The PDK used here is IHP SG13G2 with a modified .lib file: the timing, capacitance and power values were changed, while the .lef, .gds and wire RC files are unchanged. All results below are for the modified .lib, and differ from what the original PDK gives.

<file path="config.mk">
export PLATFORM = ihp-sg13g2
export DESIGN_NAME = cpu_run_ctrl
export DESIGN_NICKNAME = d
export VERILOG_FILES = /design/src/rtl/run_ctrl_pkg.sv /design/src/rtl/bp_match.sv /design/src/rtl/cpu_run_ctrl.sv
export SDC_FILE = /design/constraint.sdc
export NUM_CORES = 1
export LEC_CHECK = 0
export BUFFER_PORTS_ARGS = -buffer_cell sg13g2_buf_4
export CAP_MARGIN = 0
export CORE_MARGIN = 20
export CORE_UTILIZATION = 45
export DETAILED_ROUTE_END_ITERATION = 10
export LIB_FILES = /design/modified/sg13g2_stdcell_typ_1p20V_25C.lib
export PLACE_DENSITY = 0.67
export SLEW_MARGIN = 20
export SYNTH_ARGS = -nofsm -noshare
export SYNTH_HDL_FRONTEND = slang
export SYNTH_HIERARCHICAL = 1
export SYNTH_SLANG_ARGS = --single-unit
</file>
<file path="constraint.sdc">
create_clock -name clk -period 1.75 [get_ports clk]
set_clock_uncertainty 0.15 [all_clocks]
set_input_delay 0.35 -clock clk [delete_from_list [all_inputs] [get_ports clk]]
set_output_delay 0.35 -clock clk [all_outputs]
set_load 0.02 [all_outputs]
</file>
<file path="src/rtl/run_ctrl_pkg.sv">
// Shared command/state encodings for the CPU run-control sequencer.
package run_ctrl_pkg;

   localparam int OP_W = 3;

   typedef enum logic [OP_W-1:0] {
      OP_NOP    = 3'd0,
      OP_STEP   = 3'd1,
      OP_RUN    = 3'd2,
      OP_HALT   = 3'd3,
      OP_SET_BP = 3'd4,
      OP_CLR_BP = 3'd5
   } cmd_op_e;

   typedef enum logic [1:0] {
      ST_IDLE = 2'd0,
      ST_STEP = 2'd1,
      ST_RUN  = 2'd2,
      ST_WAIT = 2'd3
   } state_e;

   // Ops that may still be taken while pulses are being sequenced.
   function automatic logic busy_op_ok(input logic [OP_W-1:0] op);
      return (op == OP_HALT) || (op == OP_SET_BP) || (op == OP_CLR_BP);
   endfunction

endpackage

</file>
<file path="src/rtl/bp_match.sv">
// Compares pc against the enabled breakpoint addresses; lowest index wins.
module bp_match #(
   parameter int BP_NUM = 2
)(
   input  logic [31:0]             i_pc,
   input  logic [BP_NUM-1:0]       i_bp_en,
   input  logic [BP_NUM-1:0][31:0] i_bp_addr,
   output logic                    o_hit,
   output logic [1:0]              o_idx
);

   // Scan high to low so the lowest matching index is the one left standing.
   always_comb begin
      o_hit = 1'b0;
      o_idx = 2'd0;
      for (int i = BP_NUM - 1; i >= 0; i--) begin
         if (i_bp_en[i] && (i_pc == i_bp_addr[i])) begin
            o_hit = 1'b1;
            o_idx = 2'(i);
         end else begin
            o_hit = o_hit;
            o_idx = o_idx;
         end
      end
   end

endmodule

</file>
<file path="src/rtl/cpu_run_ctrl.sv">
// Debug run-control: turns step/run/halt commands into a spaced stream of
// one-clock CPU enable pulses, stopping on an enabled PC breakpoint.
module cpu_run_ctrl
   import run_ctrl_pkg::*;
#(
   parameter int BP_NUM = 2,
   parameter int GAP    = 2,
   parameter int CNT_W  = 16
)(
   input  logic             clk,
   input  logic             rstn,
   input  logic             cmd_valid,
   output logic             cmd_ready,
   input  logic [OP_W-1:0]  cmd_op,
   input  logic [1:0]       cmd_idx,
   input  logic [31:0]      cmd_arg,
   input  logic [31:0]      pc,
   output logic             cpu_step,
   output logic             busy,
   output logic             bp_hit,
   output logic [1:0]       bp_which,
   output logic [CNT_W-1:0] retired
);

   localparam int               GAP_W    = (GAP > 1) ? $clog2(GAP) : 1;
   localparam logic [GAP_W-1:0] GAP_LOAD = GAP_W'(GAP - 1);

   state_e                   r_state, r_ret;
   logic [CNT_W-1:0]         r_remaining, r_retired;
   logic [GAP_W-1:0]         r_gap;
   logic                     r_first, r_cpu_step, r_busy, r_bp_hit;
   logic [1:0]               r_bp_which;
   logic [BP_NUM-1:0]        r_bp_en;
   logic [BP_NUM-1:0][31:0]  r_bp_addr;

   state_e                   w_state_nx, w_ret_nx;
   logic [CNT_W-1:0]         w_rem_nx, w_step_cnt;
   logic [GAP_W-1:0]         w_gap_nx;
   logic                     w_first_nx, w_pulse, w_bp_hit_nx;
   logic [1:0]               w_bp_which_nx, w_hit_idx;
   logic                     w_accept, w_halt, w_hit;

   bp_match #(.BP_NUM(BP_NUM)) u_bp_match (
      .i_pc      (pc),
      .i_bp_en   (r_bp_en),
      .i_bp_addr (r_bp_addr),
      .o_hit     (w_hit),
      .o_idx     (w_hit_idx)
   );

   assign cmd_ready  = (r_state == ST_IDLE) ? 1'b1 : busy_op_ok(cmd_op);
   assign w_accept   = cmd_valid && cmd_ready;
   assign w_halt     = w_accept && (cmd_op == OP_HALT);
   assign w_step_cnt = (cmd_arg[CNT_W-1:0] == {CNT_W{1'b0}}) ? CNT_W'(1) : cmd_arg[CNT_W-1:0];

   // Next-state and pulse decision; HALT always pre-empts a pulse or a breakpoint stop.
   always_comb begin
      w_state_nx    = r_state;
      w_ret_nx      = r_ret;
      w_rem_nx      = r_remaining;
      w_gap_nx      = r_gap;
      w_first_nx    = r_first;
      w_bp_hit_nx   = r_bp_hit;
      w_bp_which_nx = r_bp_which;
      w_pulse       = 1'b0;
      case (r_state)
         ST_IDLE: begin
            if (w_accept && (cmd_op == OP_STEP)) begin
               w_state_nx  = ST_STEP;
               w_rem_nx    = w_step_cnt;
               w_bp_hit_nx = 1'b0;
            end else if (w_accept && (cmd_op == OP_RUN)) begin
               w_state_nx  = ST_RUN;
               w_first_nx  = 1'b1;
               w_bp_hit_nx = 1'b0;
            end else begin
               w_state_nx  = ST_IDLE;
            end
         end
         ST_STEP: begin
            if (w_halt) begin
               w_state_nx = ST_IDLE;
            end else begin
               w_pulse    = 1'b1;
               w_rem_nx   = r_remaining - CNT_W'(1);
               w_ret_nx   = (r_remaining == CNT_W'(1)) ? ST_IDLE : ST_STEP;
               w_gap_nx   = GAP_LOAD;
               w_state_nx = ST_WAIT;
            end
         end
         ST_RUN: begin
            if (w_halt) begin
               w_state_nx = ST_IDLE;
            end else if (w_hit && !r_first) begin
               w_state_nx    = ST_IDLE;
               w_bp_hit_nx   = 1'b1;
               w_bp_which_nx = w_hit_idx;
            end else begin
               w_pulse    = 1'b1;
               w_first_nx = 1'b0;
               w_ret_nx   = ST_RUN;
               w_gap_nx   = GAP_LOAD;
               w_state_nx = ST_WAIT;
            end
         end
         ST_WAIT: begin
            if (w_halt) begin
               w_state_nx = ST_IDLE;
            end else if (r_gap == {GAP_W{1'b0}}) begin
               w_state_nx = r_ret;
            end else begin
               w_gap_nx   = r_gap - GAP_W'(1);
            end
         end
         default: begin
            w_state_nx = ST_IDLE;
         end
      endcase
   end

   // Sequencer state and registered outputs.
   always_ff @(posedge clk or negedge rstn) begin
      if (!rstn) begin
         r_state     <= ST_IDLE;
         r_ret       <= ST_IDLE;
         r_remaining <= {CNT_W{1'b0}};
         r_gap       <= {GAP_W{1'b0}};
         r_first     <= 1'b0;
         r_cpu_step  <= 1'b0;
         r_busy      <= 1'b0;
         r_bp_hit    <= 1'b0;
         r_bp_which  <= 2'd0;
         r_retired   <= {CNT_W{1'b0}};
      end else begin
         r_state     <= w_state_nx;
         r_ret       <= w_ret_nx;
         r_remaining <= w_rem_nx;
         r_gap       <= w_gap_nx;
         r_first     <= w_first_nx;
         r_cpu_step  <= w_pulse;
         r_busy      <= (w_state_nx != ST_IDLE);
         r_bp_hit    <= w_bp_hit_nx;
         r_bp_which  <= w_bp_which_nx;
         r_retired   <= w_pulse ? (r_retired + CNT_W'(1)) : r_retired;
      end
   end

   // Breakpoint registers; an index with no register behind it is dropped.
   always_ff @(posedge clk or negedge rstn) begin
      if (!rstn) begin
         r_bp_en   <= {BP_NUM{1'b0}};
         r_bp_addr <= {(BP_NUM * 32){1'b0}};
      end else begin
         for (int i = 0; i < BP_NUM; i++) begin
            if (w_accept && (cmd_idx == 2'(i)) && (cmd_op == OP_SET_BP)) begin
               r_bp_en[i]   <= 1'b1;
               r_bp_addr[i] <= cmd_arg;
            end else if (w_accept && (cmd_idx == 2'(i)) && (cmd_op == OP_CLR_BP)) begin
               r_bp_en[i]   <= 1'b0;
            end
         end
      end
   end

   assign cpu_step = r_cpu_step;
   assign busy     = r_busy;
   assign bp_hit   = r_bp_hit;
   assign bp_which = r_bp_which;
   assign retired  = r_retired;

endmodule

</file>
<file path="ihp-sg13g2_excerpts/config.mk">
# Excerpt of ihp-sg13g2/config.mk
# A value set with ?= is a default, which the design's own settings replace.
export DONT_USE_CELLS += \
sg13g2_lgcp_1 \
sg13g2_sighold \
sg13g2_slgcp_1 \
sg13g2_dfrbp_2
export MIN_ROUTING_LAYER    ?= Metal2
export MAX_ROUTING_LAYER    ?= Metal5
</file>
<file path="ihp-sg13g2_excerpts/tech.lef">
# Excerpt of ihp-sg13g2/lef/sg13g2_tech.lef
LAYER Metal1
  TYPE ROUTING ;
  DIRECTION HORIZONTAL ;
  PITCH 0.42 ;
  WIDTH 0.16 ;
END Metal1
LAYER Metal2
  TYPE ROUTING ;
  DIRECTION VERTICAL ;
  PITCH 0.48 ;
  WIDTH 0.20 ;
END Metal2
LAYER Metal3
  TYPE ROUTING ;
  DIRECTION HORIZONTAL ;
  PITCH 0.42 ;
  WIDTH 0.20 ;
END Metal3
LAYER Metal4
  TYPE ROUTING ;
  DIRECTION VERTICAL ;
  PITCH 0.48 ;
  WIDTH 0.20 ;
END Metal4
LAYER Metal5
  TYPE ROUTING ;
  DIRECTION HORIZONTAL ;
  PITCH 0.42 ;
  WIDTH 0.20 ;
END Metal5
# Excerpt of ihp-sg13g2/lef/sg13g2_stdcell.lef
SITE CoreSite
  CLASS CORE ;
  SIZE 0.48 BY 3.78 ;
END CoreSite
</file>
<file path="ihp-sg13g2_excerpts/setRC.tcl">
# Excerpt of ihp-sg13g2/setRC.tcl
# Resistance in kohm and capacitance in pF, per um of wire. Final timing uses extracted values instead.
set_layer_rc -layer Metal2 -resistance 2.53519E-03 -capacitance 1.69121E-04
set_layer_rc -layer Metal3 -resistance 1.54329E-03 -capacitance 1.82832E-04
set_layer_rc -layer Metal4 -resistance 6.31424E-04 -capacitance 1.66454E-04
set_layer_rc -layer Metal5 -resistance 6.84051E-04 -capacitance 8.57431E-05
set_wire_rc -signal -resistance 2.07259E-03 -capacitance 1.73072E-04
set_wire_rc -clock -resistance 2.48603E-03 -capacitance 1.44812E-04
</file>
<file path="ihp-sg13g2_excerpts/modified/cells.lib">
/* modified .lib (not the original values) */
/* An excerpt, not the whole library; the values are the modified ones that the flow read. Cells:
   for some kinds of gate, the type with the most total area after synthesis of run 1. It also
   covers part of the worst setup path after layout of run 1. Some of that path's arcs have their
   delay table, with only the index points near the path's slews and loads. Of an arc's conditions,
   only those that set its delay on the path are kept. The other tables are samples, cut to their
   first index points. Other cells, attributes and tables are omitted. */
/* /design/modified/sg13g2_stdcell_typ_1p20V_25C.lib (modified) */
library (sg13g2_stdcell_typ_1p20V_25C) {
  delay_model : table_lookup;
  capacitive_load_unit (1,pf);
  leakage_power_unit : "1pW";
  time_unit : "1ns";
  voltage_unit : "1V";
  nom_voltage : 1.2;
  power_lut_template (POWER_7x7ds1) {
    variable_1 : input_transition_time;
    variable_2 : total_output_net_capacitance;
  }
  lu_table_template (TIMING_DELAY_7x7ds1) {
    variable_1 : input_net_transition;
    variable_2 : total_output_net_capacitance;
  }
  power_lut_template (passive_POWER_7x1ds1) {
    variable_1 : input_transition_time;
  }
  cell (sg13g2_a221oi_1) {
    area : 14.5152;
    pin (Y) {
      direction : "output";
      function : "!((A1*A2)+(B1*B2)+C1)";
      max_capacitance : 0.3;
      timing () {
        related_pin : "B2";
        timing_sense : negative_unate;
        timing_type : combinational;
        when : "(A1 * !A2 * B1 * !C1)";
        cell_fall (TIMING_DELAY_7x7ds1) {
          index_1 ("0.0186, 0.0966");
          index_2 ("0.001, 0.0234");
          values ( \
            "0.0558731, 0.161904", \
            "0.0896076, 0.203974" \
          );
        }
      }
    }
    pin (A1) {
      direction : "input";
      capacitance : 0.00278856;
    }
    pin (A2) {
      direction : "input";
      capacitance : 0.00282232;
    }
    pin (B1) {
      direction : "input";
      capacitance : 0.00274906;
    }
    pin (B2) {
      direction : "input";
      capacitance : 0.00283935;
    }
    pin (C1) {
      direction : "input";
      capacitance : 0.00268455;
    }
  }
  cell (sg13g2_a22oi_1) {
    area : 10.8486;
    cell_leakage_power : 112.481;
    pin (Y) {
      direction : "output";
      function : "!((A1*A2)+(B1*B2))";
      max_capacitance : 0.3;
    }
    pin (A1) {
      direction : "input";
      capacitance : 0.00291739;
    }
    pin (A2) {
      direction : "input";
      capacitance : 0.00290995;
    }
    pin (B1) {
      direction : "input";
      capacitance : 0.0028556;
    }
    pin (B2) {
      direction : "input";
      capacitance : 0.00283447;
    }
  }
  cell (sg13g2_and2_1) {
    area : 9.072;
    cell_leakage_power : 105.96;
    pin (X) {
      direction : "output";
      function : "(A*B)";
      max_capacitance : 0.3;
      timing () {
        related_pin : "A";
        timing_sense : positive_unate;
        timing_type : combinational;
        cell_rise (TIMING_DELAY_7x7ds1) {
          index_1 ("0.0186, 0.0966");
          index_2 ("0.001, 0.0234");
          values ( \
            "0.0543639, 0.110767", \
            "0.0807595, 0.137961" \
          );
        }
      }
    }
    pin (A) {
      direction : "input";
      capacitance : 0.00231373;
    }
    pin (B) {
      direction : "input";
      capacitance : 0.00230787;
    }
  }
  cell (sg13g2_buf_1) {
    area : 7.2576;
    cell_leakage_power : 103.698;
    pin (X) {
      direction : "output";
      function : "A";
      max_capacitance : 0.3;
    }
    pin (A) {
      direction : "input";
      capacitance : 0.00215022;
    }
  }
  cell (sg13g2_buf_4) {
    area : 14.5152;
    pin (X) {
      direction : "output";
      function : "A";
      max_capacitance : 1.2;
      timing () {
        related_pin : "A";
        timing_sense : positive_unate;
        timing_type : combinational;
        cell_fall (TIMING_DELAY_7x7ds1) {
          index_1 ("0.0186, 0.0966, 0.174");
          index_2 ("0.001, 0.0936");
          values ( \
            "0.0543268, 0.110182", \
            "0.0868652, 0.143598", \
            "0.108337, 0.166884" \
          );
        }
      }
    }
    pin (A) {
      direction : "input";
      capacitance : 0.00351704;
    }
  }
  cell (sg13g2_dfrbpq_1) {
    area : 48.9888;
    cell_leakage_power : 382.887;
    pin (Q) {
      direction : "output";
      function : "IQ";
      max_capacitance : 0.3;
      timing () {
        related_pin : "CLK";
        timing_sense : non_unate;
        timing_type : rising_edge;
        cell_rise (TIMING_DELAY_7x7ds1) {
          index_1 ("0.0186, 0.0966, 0.174");
          index_2 ("0.001, 0.0234, 0.039");
          values ( \
            "0.126613, 0.17946, 0.214546", \
            "0.157045, 0.210359, 0.245539", \
            "0.177837, 0.231053, 0.266224" \
          );
        }
      }
    }
    pin (CLK) {
      direction : "input";
      capacitance : 0.00185569;
      internal_power () {
        rise_power (passive_POWER_7x1ds1) {
          index_1 ("0.0186, 0.0966, 0.174");
          values ( \
            "0.0125934, 0.012153, 0.0121831" \
          );
        }
      }
    }
    pin (D) {
      direction : "input";
      capacitance : 0.000951145;
    }
    pin (RESET_B) {
      direction : "input";
      capacitance : 0.00340806;
    }
    ff (IQ,IQN) {
      clear : "RESET_B'";
      clocked_on : "CLK";
      next_state : "D";
    }
  }
  cell (sg13g2_inv_1) {
    area : 5.4432;
    cell_leakage_power : 34.0217;
    pin (Y) {
      direction : "output";
      function : "!(A)";
      max_capacitance : 0.3;
      timing () {
        related_pin : "A";
        timing_sense : negative_unate;
        timing_type : combinational;
        cell_rise (TIMING_DELAY_7x7ds1) {
          index_1 ("0.0186, 0.0966");
          index_2 ("0.001, 0.0234");
          values ( \
            "0.0189195, 0.0781051", \
            "0.0366467, 0.117189" \
          );
        }
      }
    }
    pin (A) {
      direction : "input";
      capacitance : 0.00209324;
    }
  }
  cell (sg13g2_mux2_1) {
    area : 18.144;
    cell_leakage_power : 236.485;
    pin (X) {
      direction : "output";
      function : "(!S*A0)+(S*A1)";
      max_capacitance : 0.3;
      timing () {
        related_pin : "A0";
        timing_sense : positive_unate;
        timing_type : combinational;
        cell_rise (TIMING_DELAY_7x7ds1) {
          index_1 ("0.0186, 0.0966, 0.174");
          index_2 ("0.001, 0.0234");
          values ( \
            "0.0676534, 0.128128", \
            "0.0980647, 0.158824", \
            "0.118759, 0.180283" \
          );
        }
      }
      internal_power () {
        related_pin : "S";
        rise_power (POWER_7x7ds1) {
          index_1 ("0.0186, 0.0966");
          index_2 ("0.001, 0.0234");
          values ( \
            "0.0107106, 0.0111597", \
            "0.0106028, 0.0110291" \
          );
        }
      }
    }
    pin (A0) {
      direction : "input";
      capacitance : 0.00205761;
    }
    pin (A1) {
      direction : "input";
      capacitance : 0.00213461;
    }
    pin (S) {
      direction : "input";
      capacitance : 0.00373723;
    }
  }
  cell (sg13g2_nand2b_1) {
    area : 9.072;
    pin (Y) {
      direction : "output";
      function : "!(!A_N*B)";
      max_capacitance : 0.3;
      timing () {
        related_pin : "B";
        timing_sense : negative_unate;
        timing_type : combinational;
        cell_fall (TIMING_DELAY_7x7ds1) {
          index_1 ("0.0186, 0.0966, 0.174");
          index_2 ("0.001, 0.0234");
          values ( \
            "0.0325556, 0.113955", \
            "0.0526054, 0.144451", \
            "0.0648663, 0.170995" \
          );
        }
      }
    }
    pin (A_N) {
      direction : "input";
      capacitance : 0.00159195;
    }
    pin (B) {
      direction : "input";
      capacitance : 0.00214801;
    }
  }
  cell (sg13g2_nand4_1) {
    area : 10.8864;
    cell_leakage_power : 55.8588;
    pin (Y) {
      direction : "output";
      function : "!(A*B*C*D)";
      max_capacitance : 0.3;
    }
    pin (A) {
      direction : "input";
      capacitance : 0.00203843;
    }
    pin (B) {
      direction : "input";
      capacitance : 0.00213734;
    }
    pin (C) {
      direction : "input";
      capacitance : 0.00215064;
    }
    pin (D) {
      direction : "input";
      capacitance : 0.00212953;
    }
  }
  cell (sg13g2_nor4_1) {
    area : 10.8864;
    cell_leakage_power : 80.8071;
    pin (Y) {
      direction : "output";
      function : "!(A+B+C+D)";
      max_capacitance : 0.3;
      timing () {
        related_pin : "B";
        timing_sense : negative_unate;
        timing_type : combinational;
        cell_rise (TIMING_DELAY_7x7ds1) {
          index_1 ("0.0186, 0.0966");
          index_2 ("0.001, 0.0234");
          values ( \
            "0.108754, 0.37026", \
            "0.133314, 0.396025" \
          );
        }
      }
    }
    pin (A) {
      direction : "input";
      capacitance : 0.00200112;
    }
    pin (B) {
      direction : "input";
      capacitance : 0.00201201;
    }
    pin (C) {
      direction : "input";
      capacitance : 0.00199146;
    }
    pin (D) {
      direction : "input";
      capacitance : 0.00189784;
    }
  }
  cell (sg13g2_o21ai_1) {
    area : 9.072;
    cell_leakage_power : 117.775;
    pin (Y) {
      direction : "output";
      function : "!((A1+A2)*B1)";
      max_capacitance : 0.3;
      timing () {
        related_pin : "A1";
        timing_sense : negative_unate;
        timing_type : combinational;
        cell_rise (TIMING_DELAY_7x7ds1) {
          index_1 ("0.0186, 0.0966, 0.174");
          index_2 ("0.001, 0.0234, 0.039");
          values ( \
            "0.0541416, 0.181138, 0.268097", \
            "0.0772321, 0.207386, 0.294574", \
            "0.092246, 0.22985, 0.317357" \
          );
        }
      }
    }
    pin (A1) {
      direction : "input";
      capacitance : 0.00333783;
    }
    pin (A2) {
      direction : "input";
      capacitance : 0.00330719;
    }
    pin (B1) {
      direction : "input";
      capacitance : 0.00317753;
    }
  }
  cell (sg13g2_or4_1) {
    area : 14.5152;
    cell_leakage_power : 83.153;
    pin (X) {
      direction : "output";
      function : "(A+B+C+D)";
      max_capacitance : 0.3;
      timing () {
        related_pin : "A";
        timing_sense : positive_unate;
        timing_type : combinational;
        cell_rise (TIMING_DELAY_7x7ds1) {
          index_1 ("0.0186, 0.0966, 0.174");
          index_2 ("0.001, 0.0234, 0.039");
          values ( \
            "0.0817355, 0.166001, 0.219465", \
            "0.133862, 0.217943, 0.271425", \
            "0.169883, 0.255458, 0.308745" \
          );
        }
      }
    }
    pin (A) {
      direction : "input";
      capacitance : 0.00266549;
    }
    pin (B) {
      direction : "input";
      capacitance : 0.00257206;
    }
    pin (C) {
      direction : "input";
      capacitance : 0.00253832;
    }
    pin (D) {
      direction : "input";
      capacitance : 0.00245376;
    }
  }
  cell (sg13g2_tielo) {
    area : 7.2576;
    cell_leakage_power : 30.6594;
    pin (L_LO) {
      direction : "output";
      function : "0";
    }
  }
  cell (sg13g2_xnor2_1) {
    area : 14.5152;
    cell_leakage_power : 212.296;
    pin (Y) {
      direction : "output";
      function : "!(A^B)";
      max_capacitance : 0.3;
      timing () {
        related_pin : "B";
        timing_sense : positive_unate;
        timing_type : combinational;
        when : "A";
        cell_rise (TIMING_DELAY_7x7ds1) {
          index_1 ("0.0186, 0.0966, 0.174");
          index_2 ("0.001, 0.0234, 0.039");
          values ( \
            "0.0544575, 0.107917, 0.142163", \
            "0.0802648, 0.13493, 0.169494", \
            "0.0973432, 0.152723, 0.187454" \
          );
        }
      }
      internal_power () {
        related_pin : "B";
        rise_power (POWER_7x7ds1) {
          index_1 ("0.0186, 0.0966, 0.174");
          index_2 ("0.001, 0.0234");
          values ( \
            "0.0136025, 0.0135459", \
            "0.0130259, 0.0132955", \
            "0.0130354, 0.0133193" \
          );
        }
      }
    }
    pin (A) {
      direction : "input";
      capacitance : 0.00444121;
    }
    pin (B) {
      direction : "input";
      capacitance : 0.00401976;
    }
  }
}
</file>
The following results are with the modified .lib, not the original.
* Use of the excerpt's cells after synthesis of run 1
Instances and area:
- dfrbpq_1 | number 109, area 5339.8 µm²
- mux2_1 | number 68, area 1233.8 µm²
- xnor2_1 | number 70, area 1016.1 µm²
- o21ai_1 | number 35, area 317.5 µm²
- nand4_1 | number 22, area 239.5 µm²
- a22oi_1 | number 14, area 151.9 µm²
- nor4_1 | number 11, area 119.8 µm²
- buf_1 | number 15, area 108.9 µm²
- and2_1 | number 11, area 99.8 µm²
- inv_1 | number 16, area 87.1 µm²
- nand2b_1 | number 9, area 81.6 µm²
- buf_4 | number 3, area 43.5 µm²
- a221oi_1 | number 2, area 29.0 µm²
- or4_1 | number 2, area 29.0 µm²
- tielo | number 1, area 7.3 µm²
- other types (17) | number 113, area 1143.1 µm²
- all cells | number 501, area 10047.6 µm²

* Cell delays on the worst setup path of the routed design of run 1
Loads are pin plus wire capacitance. Wire resistance can move a delay away from a plain table lookup.
Start of the path: path kind in2reg, arrival at the input port 0.3500 ns
Arc by arc:
- buf_4 | timing arc A to X, transitions fall to fall, wire delay to the input 0.0000 ns, input slew 0.0001 ns, fanout 2, load 0.0081 pF, arc delay 0.0509 ns, arrival at the output 0.4009 ns
- buf_1 | timing arc A to X, transitions fall to fall, wire delay to the input 0.0001 ns, input slew 0.0180 ns, fanout 1, load 0.0066 pF, arc delay 0.0576 ns, arrival at the output 0.4586 ns
- xor2_1 | timing arc A to X, transitions fall to fall, wire delay to the input 0.0001 ns, input slew 0.0258 ns, fanout 1, load 0.0035 pF, arc delay 0.0777 ns, arrival at the output 0.5364 ns
- nor4_1 | timing arc B to Y, transitions fall to rise, wire delay to the input 0.0000 ns, input slew 0.0360 ns, fanout 1, load 0.0150 pF, arc delay 0.2772 ns, arrival at the output 0.8136 ns
- nand4_1 | timing arc B to Y, transitions rise to fall, wire delay to the input 0.0004 ns, input slew 0.2918 ns, fanout 2, load 0.0109 pF, arc delay 0.1993 ns, arrival at the output 1.0133 ns
- nand2_1 | timing arc A to Y, transitions fall to rise, wire delay to the input 0.0002 ns, input slew 0.1529 ns, fanout 1, load 0.0115 pF, arc delay 0.0855 ns, arrival at the output 1.0990 ns
- nand2b_1 | timing arc B to Y, transitions rise to fall, wire delay to the input 0.0002 ns, input slew 0.0681 ns, fanout 2, load 0.0095 pF, arc delay 0.0786 ns, arrival at the output 1.1779 ns
- nand3_1 | timing arc C to Y, transitions fall to rise, wire delay to the input 0.0001 ns, input slew 0.0603 ns, fanout 2, load 0.0129 pF, arc delay 0.0736 ns, arrival at the output 1.2516 ns
- a221oi_1 | timing arc B2 to Y, transitions rise to fall, wire delay to the input 0.0002 ns, input slew 0.0646 ns, fanout 2, load 0.0081 pF, arc delay 0.1111 ns, arrival at the output 1.3628 ns
- buf_4 | timing arc A to X, transitions fall to fall, wire delay to the input 0.0001 ns, input slew 0.1060 ns, fanout 8, load 0.0274 pF, arc delay 0.1055 ns, arrival at the output 1.4684 ns
- nand3_1 | timing arc C to Y, transitions fall to rise, wire delay to the input 0.0004 ns, input slew 0.0322 ns, fanout 1, load 0.0055 pF, arc delay 0.0432 ns, arrival at the output 1.5120 ns
- xnor2_1 | timing arc B to Y, transitions rise to rise, wire delay to the input 0.0000 ns, input slew 0.0408 ns, fanout 1, load 0.0052 pF, arc delay 0.0718 ns, arrival at the output 1.5838 ns
At the end point: data arrival time 1.5839 ns, data required time 1.7386 ns, slack 0.1548 ns

The following results are with the modified .lib, not the original.
==> results.cfg, run 1 <==
[job]
maxCapViolCount = 0

[power_and_ir_drop]
vdd_drop_max_v = 0.00830
switching_share_pct = 17.6
total_power_mw = 9.37
intPower_mw = 7.72
pwr-share-comb_pct = 20.0
power_switching_mw = 1.65
powerDensity_nw_per_um2 = 759
seq_power_share_pct = 54.9
leakage_nw = 408
p_clk_share_pct = 25.1

[sta]
setup-violations-final = 0
rsz0062_at_grt = no
post-route-min-period_ns = 1.60
tightest_slew_ns = 0.383
finalCritPeriodShare_pct = 91.2
slew_headroom_pct = 84.7
hold_viol = 0
maxSlewViolCount = 0
fmax_mhz = 627
tns_ns = 0
drv_fanout = 1

[die]
die_y_microns = 189
row_count = 38
num_io_pins = 94
coreArea_sq_um = 21400
initial_core_util_pct = 47.0
die_w_microns = 189
tap_cells = 0
dieArea_sq_um = 35900

[layout]
final_layout_size_suffix_gt1_share_pct = 19.1
antenna_cells = 0
seqCellArea_sq_um = 5340
fill_cells = 1094
nNetsFinal = 714
mostFrequentLayoutCells = 109 x dfrbpq_1, 95 x buf_4, 70 x xnor2_1
multiInputGateArea_sq_um = 4340
mostFrequentLayoutCell = dfrbpq_1
syn_to_final_growth_pct = 22.8

[route]
avgViaCountPerCell = 6.37
wl_metal3_mm = 8.98
wl_per_cell_microns = 30.9
first_iter_violations = 262
wl_metal2_mm = 10.6
routed-wl-metal4_microns = 262
antenna_left = 0
num_vias = 4096
route.detailed.drc = 0
wl_mm = 19.9
first_pass_iters = 4

[setup_path]
startpoint = pc[28]
r2r_cells = 12
worstPathMaxFanout = 8
path_cells = buf_4, buf_1, xor2_1, nor4_1, nand4_1, nand2_1, nand2b_1, nand3_1, a221oi_1, buf_4, nand3_1, xnor2_1
reg2reg_slack_ns = 0.18
endpoint = retired[11]$_DFFE_PN0P_
cp.arrival_ns = 1.58
cp-start-kind = input pin
crit_buf_inv = 3
critPathKind = in2reg
cp-end-kind = flip-flop
crit_family = simple AND/OR/NAND/NOR gates
slowest_stage = nor4_1
r2r-end = retired[11]$_DFFE_PN0P_
max_stage_delay_ns = 0.28
critPathRequiredTime_ns = 1.74
r2r_start = r_bp_addr[37]$_DFFE_PN0P_
cp.depth = 12

[status]
run_status = finished with violations
violations = max-fanout violations

[synthesis]
yosysTopAreaCellShare_pct = 53.1
synth_area_leaders = dfrbpq_1 53%, mux2_1 12%, xnor2_1 10%
synth-seq-cells = 109
ys.warnings.count = 4
seq_area_frac_synth_pct = 53.1
synth_area_per_cell_sq_um = 20.1
netlist_instances = 501
ys.flop_type = dfrbpq_1
synth_top_cell_by_area = dfrbpq_1
synth_fp_nets = 573
synth_area_sq_um = 10000
synth.distinct_cells = 32

[clock_tree]
cts_tree = built
clockBufferDepth = 2
postCtsHoldBufs = 0
htree_levels = 4
clock_latency_ns = 0.24
cts.repair.resized = 0
cts.sinks = 109
clk_transition_reported_paths_ns = 0.02
cts_buffers = 17
postCtsSetupBuffers = 0
root_buffer = buf_8

[grt]
grt_pass1_vias = 4463
antenna_found_initial = 0
grt_overflow = 0
track_usage_pct = 7.51
grt_first_pass_wirelength_mm = 30.5
grt_max_degree = 17

[min_path]
worstHoldPathCells = 1
hp-class = reg2reg

[place]
hpwl_mm = 16.3
gp_congestion = 0.520
io_buffer_count = 93
cell usage after synthesis (all sizes together), types with 4 or more instances:
library cell,count
nor3,11
o21ai,35
dfrbpq,109
nand2,18
buf,30
xor2,11
nand4,22
mux2,68
nor2b,4
nor4,14
and2,11
a22oi,14
nor2,11
xnor2,70
nand2b,9
inv,16
a21oi,14
and4,4
nand3,16
layer usage:
layer	share of wire, %	vias to the layer above	GRT usage, %
Metal1	-	2138	-
Metal2	53	1898	18.5
Metal3	45	60	12.2
Metal4	1.3	0	0
Metal5	0	-	0
state kept, by name, indices dropped and copies added (netlist names), 2 cells and up:
| signal | flops |
|---|---|
| bp_which | 2 |
| r_bp_addr | 64 |
| r_bp_en | 2 |
| r_remaining | 16 |
| r_ret | 2 |
| r_state | 2 |
| retired | 16 |
through the flow:
step / utilization, % / cells / area, sq um / hold WS [ns] / setup slack [ns]
2_1_floorplan: - / 501 / 10000 / 0.0620 / 0.348
3_3_place_gp: 54.2 / 623 / 11600 / 0.0623 / -0.0680
3_5_place_dp: 54.2 / 623 / 11600 / 0.0623 / -0.0733
4_1_cts: 57.8 / 643 / 12300 / 0.0674 / 0.154
5_1_grt: 57.8 / 643 / 12300 / 0.0773 / 0.0700
6_report: 57.8 / 643 / 12300 / 0.0668 / 0.155
power groups by stage:
stage	logic [mW]	clock network (mW)	registers, mW
3_3_place_gp	1.83	0	5.15
6_report	1.87	2.36	5.14
4_1_cts	1.88	2.38	5.14
5_1_grt	2.04	2.46	5.20
3_5_place_dp	1.86	0	5.17
2_1_floorplan	1.28	0	5.10
worst register-to-register path, delay by kind of cell, from the launching register on:
family | cells | stage delay [ns]
compound gates | 1 | 0.11
xor+xnor | 2 | 0.18
buf+inv | 2 | 0.21
flops | 1 | 0.15
simple gates | 7 | 0.65
area by class of cell:
| cell class | count | share of cell area, % |
|---|---|---|
| inverter | 16 | 0.706 |
| clock inverter | 3 | 0.132 |
| sequential | 109 | 43.3 |
| tie | 1 | 0.0588 |
| clock buffer | 17 | 6.07 |
| timing repair buffer | 152 | 14.6 |
| multi-input combinational | 345 | 35.1 |
worst min path at each step:
stage	to	slack (ns)	startpoint
floorplan	r_bp_en[1]$_DFFE_PN0P_	0.06	r_bp_en[1]$_DFFE_PN0P_
global placement	retired[15]$_DFFE_PN0P_	0.06	retired[15]$_DFFE_PN0P_
detailed placement	retired[15]$_DFFE_PN0P_	0.06	retired[15]$_DFFE_PN0P_
CTS	retired[15]$_DFFE_PN0P_	0.07	retired[15]$_DFFE_PN0P_
global route	retired[15]$_DFFE_PN0P_	0.08	retired[15]$_DFFE_PN0P_
finish	retired[15]$_DFFE_PN0P_	0.07	retired[15]$_DFFE_PN0P_
logic make-up after synthesis:
group           count (synthesis)  share of synthesized area [%]
mux                            68                           12.3
compound gates                 66                           6.35
simple gates                  130                           12.8
flops                         109                           53.1
other cells                     1                         0.0722
buf+inv                        46                           3.61
xor+xnor                       81                           11.7
Note: power is estimated with default switching activity, not from simulation.
==> inputs of run 2 (changes only) <==
--- a/config.mk
+++ b/config.mk
@@ -5,13 +5,12 @@
 export SDC_FILE = /design/constraint.sdc
 export NUM_CORES = 1
 export LEC_CHECK = 0
-export BUFFER_PORTS_ARGS = -buffer_cell sg13g2_buf_4
 export CAP_MARGIN = 0
 export CORE_MARGIN = 20
 export CORE_UTILIZATION = 45
 export DETAILED_ROUTE_END_ITERATION = 10
+export DONT_BUFFER_PORTS = 1
 export LIB_FILES = /design/modified/sg13g2_stdcell_typ_1p20V_25C.lib
-export PLACE_DENSITY = 0.67
 export SLEW_MARGIN = 20
 export SYNTH_ARGS = -nofsm -noshare
 export SYNTH_HDL_FRONTEND = slang
The following results are with the modified .lib, not the original.
==> run 2 against run 1 <==
  * The run still ends with max-fanout violations unresolved
  * Clock power about the same
  * Die area unchanged
  * Wire length down 2.0%
  * Setup slack better by 0.072 ns
  * Via count down 8.4%
  * Fmax up 4.7%
  * Cell area down 12%
  * Core utilization down 7.2 points
  * Sequential share of layout area up 6.1 points
  * Sequential power up 1%
  * Largest cell class unchanged
==> results.cfg, run 2 (same netlist as run 1, synthesis figures left out) <==
[layout]
mostFrequentLayoutCells = 109 x dfrbpq_1, 70 x xnor2_1, 68 x mux2_1
top_register = r_bp_addr
mostFrequentLayoutCell = dfrbpq_1
post-route-util_pct = 50.6
fill_cells = 1146
final_layout_size_suffix_gt1_share_pct = 5.74
multiInputGateArea_sq_um = 4340
seqCellArea_sq_um = 5340
largest_reg_flops = 64
nNetsFinal = 594
syn_to_final_growth_pct = 7.62
antenna_cells = 0

[power_and_ir_drop]
powerDensity_nw_per_um2 = 838
p_clk_share_pct = 26.1
power_switching_mw = 1.57
total_power_mw = 9.07
pwr-share-comb_pct = 16.5
vdd_drop_max_v = 0.00934
intPower_mw = 7.49
seq_power_share_pct = 57.4
leakage_nw = 432
switching_share_pct = 17.4

[route]
wl_per_cell_microns = 37.2
first_pass_iters = 4
num_vias = 3752
antenna_left = 0
wl_mm = 19.4
avgViaCountPerCell = 7.17
route.detailed.drc = 0
first_iter_violations = 176

[die]
die_y_microns = 189
row_count = 38
num_io_pins = 94
die_w_microns = 189
coreArea_sq_um = 21400
dieArea_sq_um = 35900
initial_core_util_pct = 47.0
tap_cells = 0

[setup_path]
cp-end-kind = flip-flop
r2r_start = r_bp_addr[45]$_DFFE_PN0P_
critPathKind = reg2reg
path_cells = xnor2_1, nand4_1, nor4_1, buf_1, nand4_1, nand2_1, nand2b_1, nand3_1, a221oi_1, buf_4, nand4_1, xnor2_1
cp.arrival_ns = 1.52
r2r-end = retired[9]$_DFFE_PN0P_
slowest_stage = nor4_1
cp-start-kind = flip-flop
max_stage_delay_ns = 0.20
path_common_cell = nand4_1
critPathRequiredTime_ns = 1.75
reg2reg_slack_ns = 0.23
r2r_cells = 12
worstPathMaxFanout = 8

[grt]
grt_pass1_vias = 3890
grt_max_degree = 110
grt_overflow = 0
antenna_found_initial = 0
track_usage_pct = 7.31
grt_first_pass_wirelength_mm = 28.9

[clock_tree]
htree_levels = 4
clk_transition_reported_paths_ns = 0.02
cts_tree = built
postCtsSetupBuffers = 0
clock_latency_ns = 0.25
cts.repair.resized = 0
cts.sinks = 109
root_buffer = buf_8
postCtsHoldBufs = 0
clockBufferDepth = 2
cts_buffers = 17

[status]
violations = max-fanout violations
run_status = finished with violations

[place]
pre_cts_slack_ns = 0.0468
hpwl_mm = 15.2
io_buffer_count = 0
gp_congestion = 0.525

[min_path]
hp-class = in2async

[sta]
rsz0062_at_grt = no
hold_viol = 0
setup-violations-final = 0
drv_fanout = 1
setup_ws_ns = 0.227
maxSlewViolCount = 0
fmax_mhz = 657
whs_ns = 0.0396
tightest_slew_ns = 0.342
finalCritPeriodShare_pct = 87.0
tns_ns = 0
slew_headroom_pct = 86.4
post-route-min-period_ns = 1.52

[job]
maxCapViolCount = 0
run 2: cell count changes in the layout (fill, tap and decap cells not counted), sizes merged:
cell	previous run	this run
buf	169	49
run 2: per-stage QoR:
stage	area, sq um	instances
after floorplan	10000	501
after global placement	10000	503
after detailed placement	10000	503
after CTS	10800	523
after global routing	10800	523
final	10800	523
run 2: power by group through the flow:
stage	combinational (mW)	clock [mW]	sequential, mW
2_1_floorplan	1.28	0	5.10
3_3_place_gp	1.44	0	5.21
3_5_place_dp	1.48	0	5.23
4_1_cts	1.48	2.40	5.20
5_1_grt	1.63	2.49	5.26
6_report	1.50	2.37	5.20
run 2: worst max-delay path: cells and delay by family (launching register included):
kind                   cells  cell delay (ns)
AND/OR/NAND/NOR            7             0.68
buffers and inverters      2             0.21
flip-flops                 1             0.16
XOR/XNOR                   2             0.14
AO/OA/AOI/OAI              1             0.10
run 2: final cells by class:
cell class	count	area share (%)
Clock buffer	17	6.93
Clock inverter	3	0.151
Inverter	16	0.805
Multi-Input combinational cell	345	40.1
Sequential cell	109	49.4
Tie cell	1	0.0671
Timing Repair Buffer	32	2.55
run 2: worst max path at each step:
stage,start,endpoint,slack (ns),cells past startpoint
after floorplan,pc[24],retired[3]$_DFFE_PN0P_,0.35,11
after global placement,pc[13],retired[12]$_DFFE_PN0P_,0.04,12
after detailed placement,pc[13],retired[9]$_DFFE_PN0P_,0.05,12
after CTS,r_bp_addr[45]$_DFFE_PN0P_,retired[12]$_DFFE_PN0P_,0.23,12
after global routing,r_bp_addr[57]$_DFFE_PN0P_,retired[12]$_DFFE_PN0P_,0.11,12
final,r_bp_addr[45]$_DFFE_PN0P_,retired[9]$_DFFE_PN0P_,0.23,12
run 2: metal layers:
metal	share of wire, %	GRT usage, %	up-vias	routed length, microns
Metal1	-	-	1900	-
Metal4	1.5	0	0	294
Metal2	53	17.9	1788	10200
Metal3	46	12.0	64	8920
Metal5	0	0	-	0
==> inputs of run 3 (changes only) <==
--- a/config.mk
+++ b/config.mk
@@ -6,11 +6,13 @@
 export NUM_CORES = 1
 export LEC_CHECK = 0
 export CAP_MARGIN = 0
+export CORE_ASPECT_RATIO = 0.8
 export CORE_MARGIN = 20
 export CORE_UTILIZATION = 45
 export DETAILED_ROUTE_END_ITERATION = 10
 export DONT_BUFFER_PORTS = 1
 export LIB_FILES = /design/modified/sg13g2_stdcell_typ_1p20V_25C.lib
+export SETUP_SLACK_MARGIN = 0.3
 export SLEW_MARGIN = 20
 export SYNTH_ARGS = -nofsm -noshare
 export SYNTH_HDL_FRONTEND = slang
The following results are with the modified .lib, not the original.
==> run 3 against run 2 <==
  * The flow still finishes with violations (max-fanout violations)
  * Power increased by 1.4%
  * First-iteration DRC count decreased by 13%
  * Cell area increased by 1.1%
  * Fmax increased by 1.1%
  * Setup slack improved by 0.017 ns
  * Sequential share of layout area decreased by 0.52 points
  * Die area increased by 0.21%
  * Flip-flop and latch count unchanged
  * Critical endpoint is now retired[7]$_DFFE_PN0P_
==> results.cfg, run 3 (same netlist as run 1, synthesis figures left out) <==
[status]
run_status = finished with violations
violations = max-fanout violations

[sta]
setup-violations-final = 0
fmax_mhz = 664
rsz0062_at_grt = yes
post-route-min-period_ns = 1.51
slew_headroom_pct = 86.8
hold_viol = 0
finalCritPeriodShare_pct = 86.1
drv_fanout = 1
tns_ns = 0
whs_ns = 0.0427
tightest_slew_ns = 0.331
maxSlewViolCount = 0

[grt]
grt_pass1_vias = 4108
antenna_found_initial = 0
grt_first_pass_wirelength_mm = 30.2
grt_max_degree = 110
grt_overflow = 0
track_usage_pct = 7.55

[clock_tree]
root_buffer = buf_8
htree_levels = 4
clock_latency_ns = 0.25
cts_tree = built
clk_transition_reported_paths_ns = 0.02
clockBufferDepth = 2
cts_buffers = 17
cts.sinks = 109

[route]
antenna_left = 0
num_vias = 3712
first_iter_violations = 154
avgViaCountPerCell = 7.04
routed-wl-metal4_microns = 246
wl_per_cell_microns = 38.2
wl_mm = 20.1
wl_metal3_mm = 10.2
first_pass_iters = 4
route.detailed.drc = 0
wl_metal2_mm = 9.63

[layout]
mostFrequentLayoutCells = 108 x dfrbpq_1, 70 x xnor2_1, 68 x mux2_1
post-route-util_pct = 51.1
fill_cells = 1143
top_register = r_bp_addr
syn_to_final_growth_pct = 8.79
antenna_cells = 0
largest_reg_flops = 64
final_layout_size_suffix_gt1_share_pct = 8.73
mostFrequentLayoutCell = dfrbpq_1
nNetsFinal = 598

[setup_path]
max_stage_delay_ns = 0.17
path_cells = xnor2_1, nand4_1, nor4_2, nand4_1, nand2_2, nand2b_1, nand3_1, a221oi_1, buf_2, nand3_1, xnor2_1
slowest_stage = nor4_2
critPathRequiredTime_ns = 1.74
critPathKind = reg2reg
cp-start-kind = flip-flop
cp.arrival_ns = 1.50
worstPathMaxFanout = 8
cp-end-kind = flip-flop
startpoint = r_bp_addr[24]$_DFFE_PN0P_
r2r_start = r_bp_addr[24]$_DFFE_PN0P_

[die]
die_y_microns = 174
initial_core_util_pct = 46.9
tap_cells = 0
die_w_microns = 207
row_count = 34
dieArea_sq_um = 36000
coreArea_sq_um = 21400
num_io_pins = 94

[place]
gp_congestion = 0.519
hpwl_mm = 15.7
io_buffer_count = 0

[job]
maxCapViolCount = 0

[min_path]
hp-class = in2async

[power_and_ir_drop]
leakage_nw = 431
powerDensity_nw_per_um2 = 841
vdd_drop_max_v = 0.0194
==> run 3: cell types whose count changed in the layout (fill, tap and decap cells not counted), moves of 2 or more <==
| cell | delta |
|---|---|
| buf_1 | +4 |
| buf_4 | -4 |
| nand2_1 | -4 |
| nand2_2 | +4 |
| nor3_1 | -4 |
| nor3_2 | +4 |
| a21oi_1 | -3 |
| a21oi_2 | +3 |
| buf_2 | +2 |
| buf_8 | +2 |
| nor2_1 | -2 |
| nor2_2 | +2 |
==> run 3: cell type report <==
type / count / area, sq um / share of cell area, %
timing repair buffer: 36 / 312 / 2.85
multi-input combinational: 345 / 4420 / 40.4
inverter: 16 / 87.1 / 0.797
clock inverter: 3 / 16.3 / 0.149
tie: 1 / 7.26 / 0.0664
clock buffer: 17 / 749 / 6.85
sequential: 109 / 5340 / 48.9
==> run 3: final timing paths <==
| check | slack [ns] | cells past startpoint | end |
|---|---|---|---|
| setup reg to reg | 0.24 | 11 | retired[7]$_DFFE_PN0P_ |
| hold reg to reg | 0.08 | 2 | r_bp_en[0]$_DFFE_PN0P_ |
| setup / recovery | 0.24 | 11 | retired[7]$_DFFE_PN0P_ |
| min in group clk | 0.06 | 1 | r_bp_addr[30]$_DFFE_PN0P_ |
| hold / removal | 0.04 | 0 | retired[8]$_DFFE_PN0P_ |
| max in group asynchronous | 1.34 | 0 | r_bp_addr[18]$_DFFE_PN0P_ |
==> run 3: report_power, final <==
| part | internal [mW] | total [mW] | switching, mW |
|---|---|---|---|
| clock network | 1.76 | 2.38 | 0.615 |
| registers | 4.84 | 5.20 | 0.360 |
| logic | 0.969 | 1.62 | 0.646 |
| total | 7.57 | 9.19 | 1.62 |
==> run 3: critical path: cells and delay by family, from the launching register on <==
family	cells	cell delay, ns
XOR/XNOR	2	0.19
flip-flops	1	0.14
buffers and inverters	1	0.13
AO/OA/AOI/OAI	1	0.11
AND/OR/NAND/NOR	7	0.69
==> run 3: layer usage <==
layer   GRT usage, %  up-vias  part of all wire (%)
Metal5             0        -                  0.11
Metal1             -     1898                     -
Metal4             0        3                   1.2
Metal3          14.0       39                    51
Metal2          16.4     1772                    48
==> run 3: stage by stage <==
step | setup slack, ns | cell area [sq um] | total power [mW] | std cells
detailed placement | -0.0164 | 9990 | 6.71 | 497
floorplan | 0.348 | 10000 | 6.38 | 501
CTS | 0.265 | 10800 | 9.10 | 519
global placement | 0.00529 | 9990 | 6.65 | 497
global route | 0.0960 | 10900 | 9.51 | 527
finish | 0.243 | 10900 | 9.19 | 527
==> run 3: what timing repair did <==
| action | in CTS | in global routing |
|---|---|---|
| gates cloned | 0 | 0 |
| gates resized for setup | 5 | 14 |
| setup endpoints to repair | 15 | 29 |
| setup buffers | 2 | 8 |
| hold buffers | 0 | 0 |
| pin swaps | 5 | 9 |
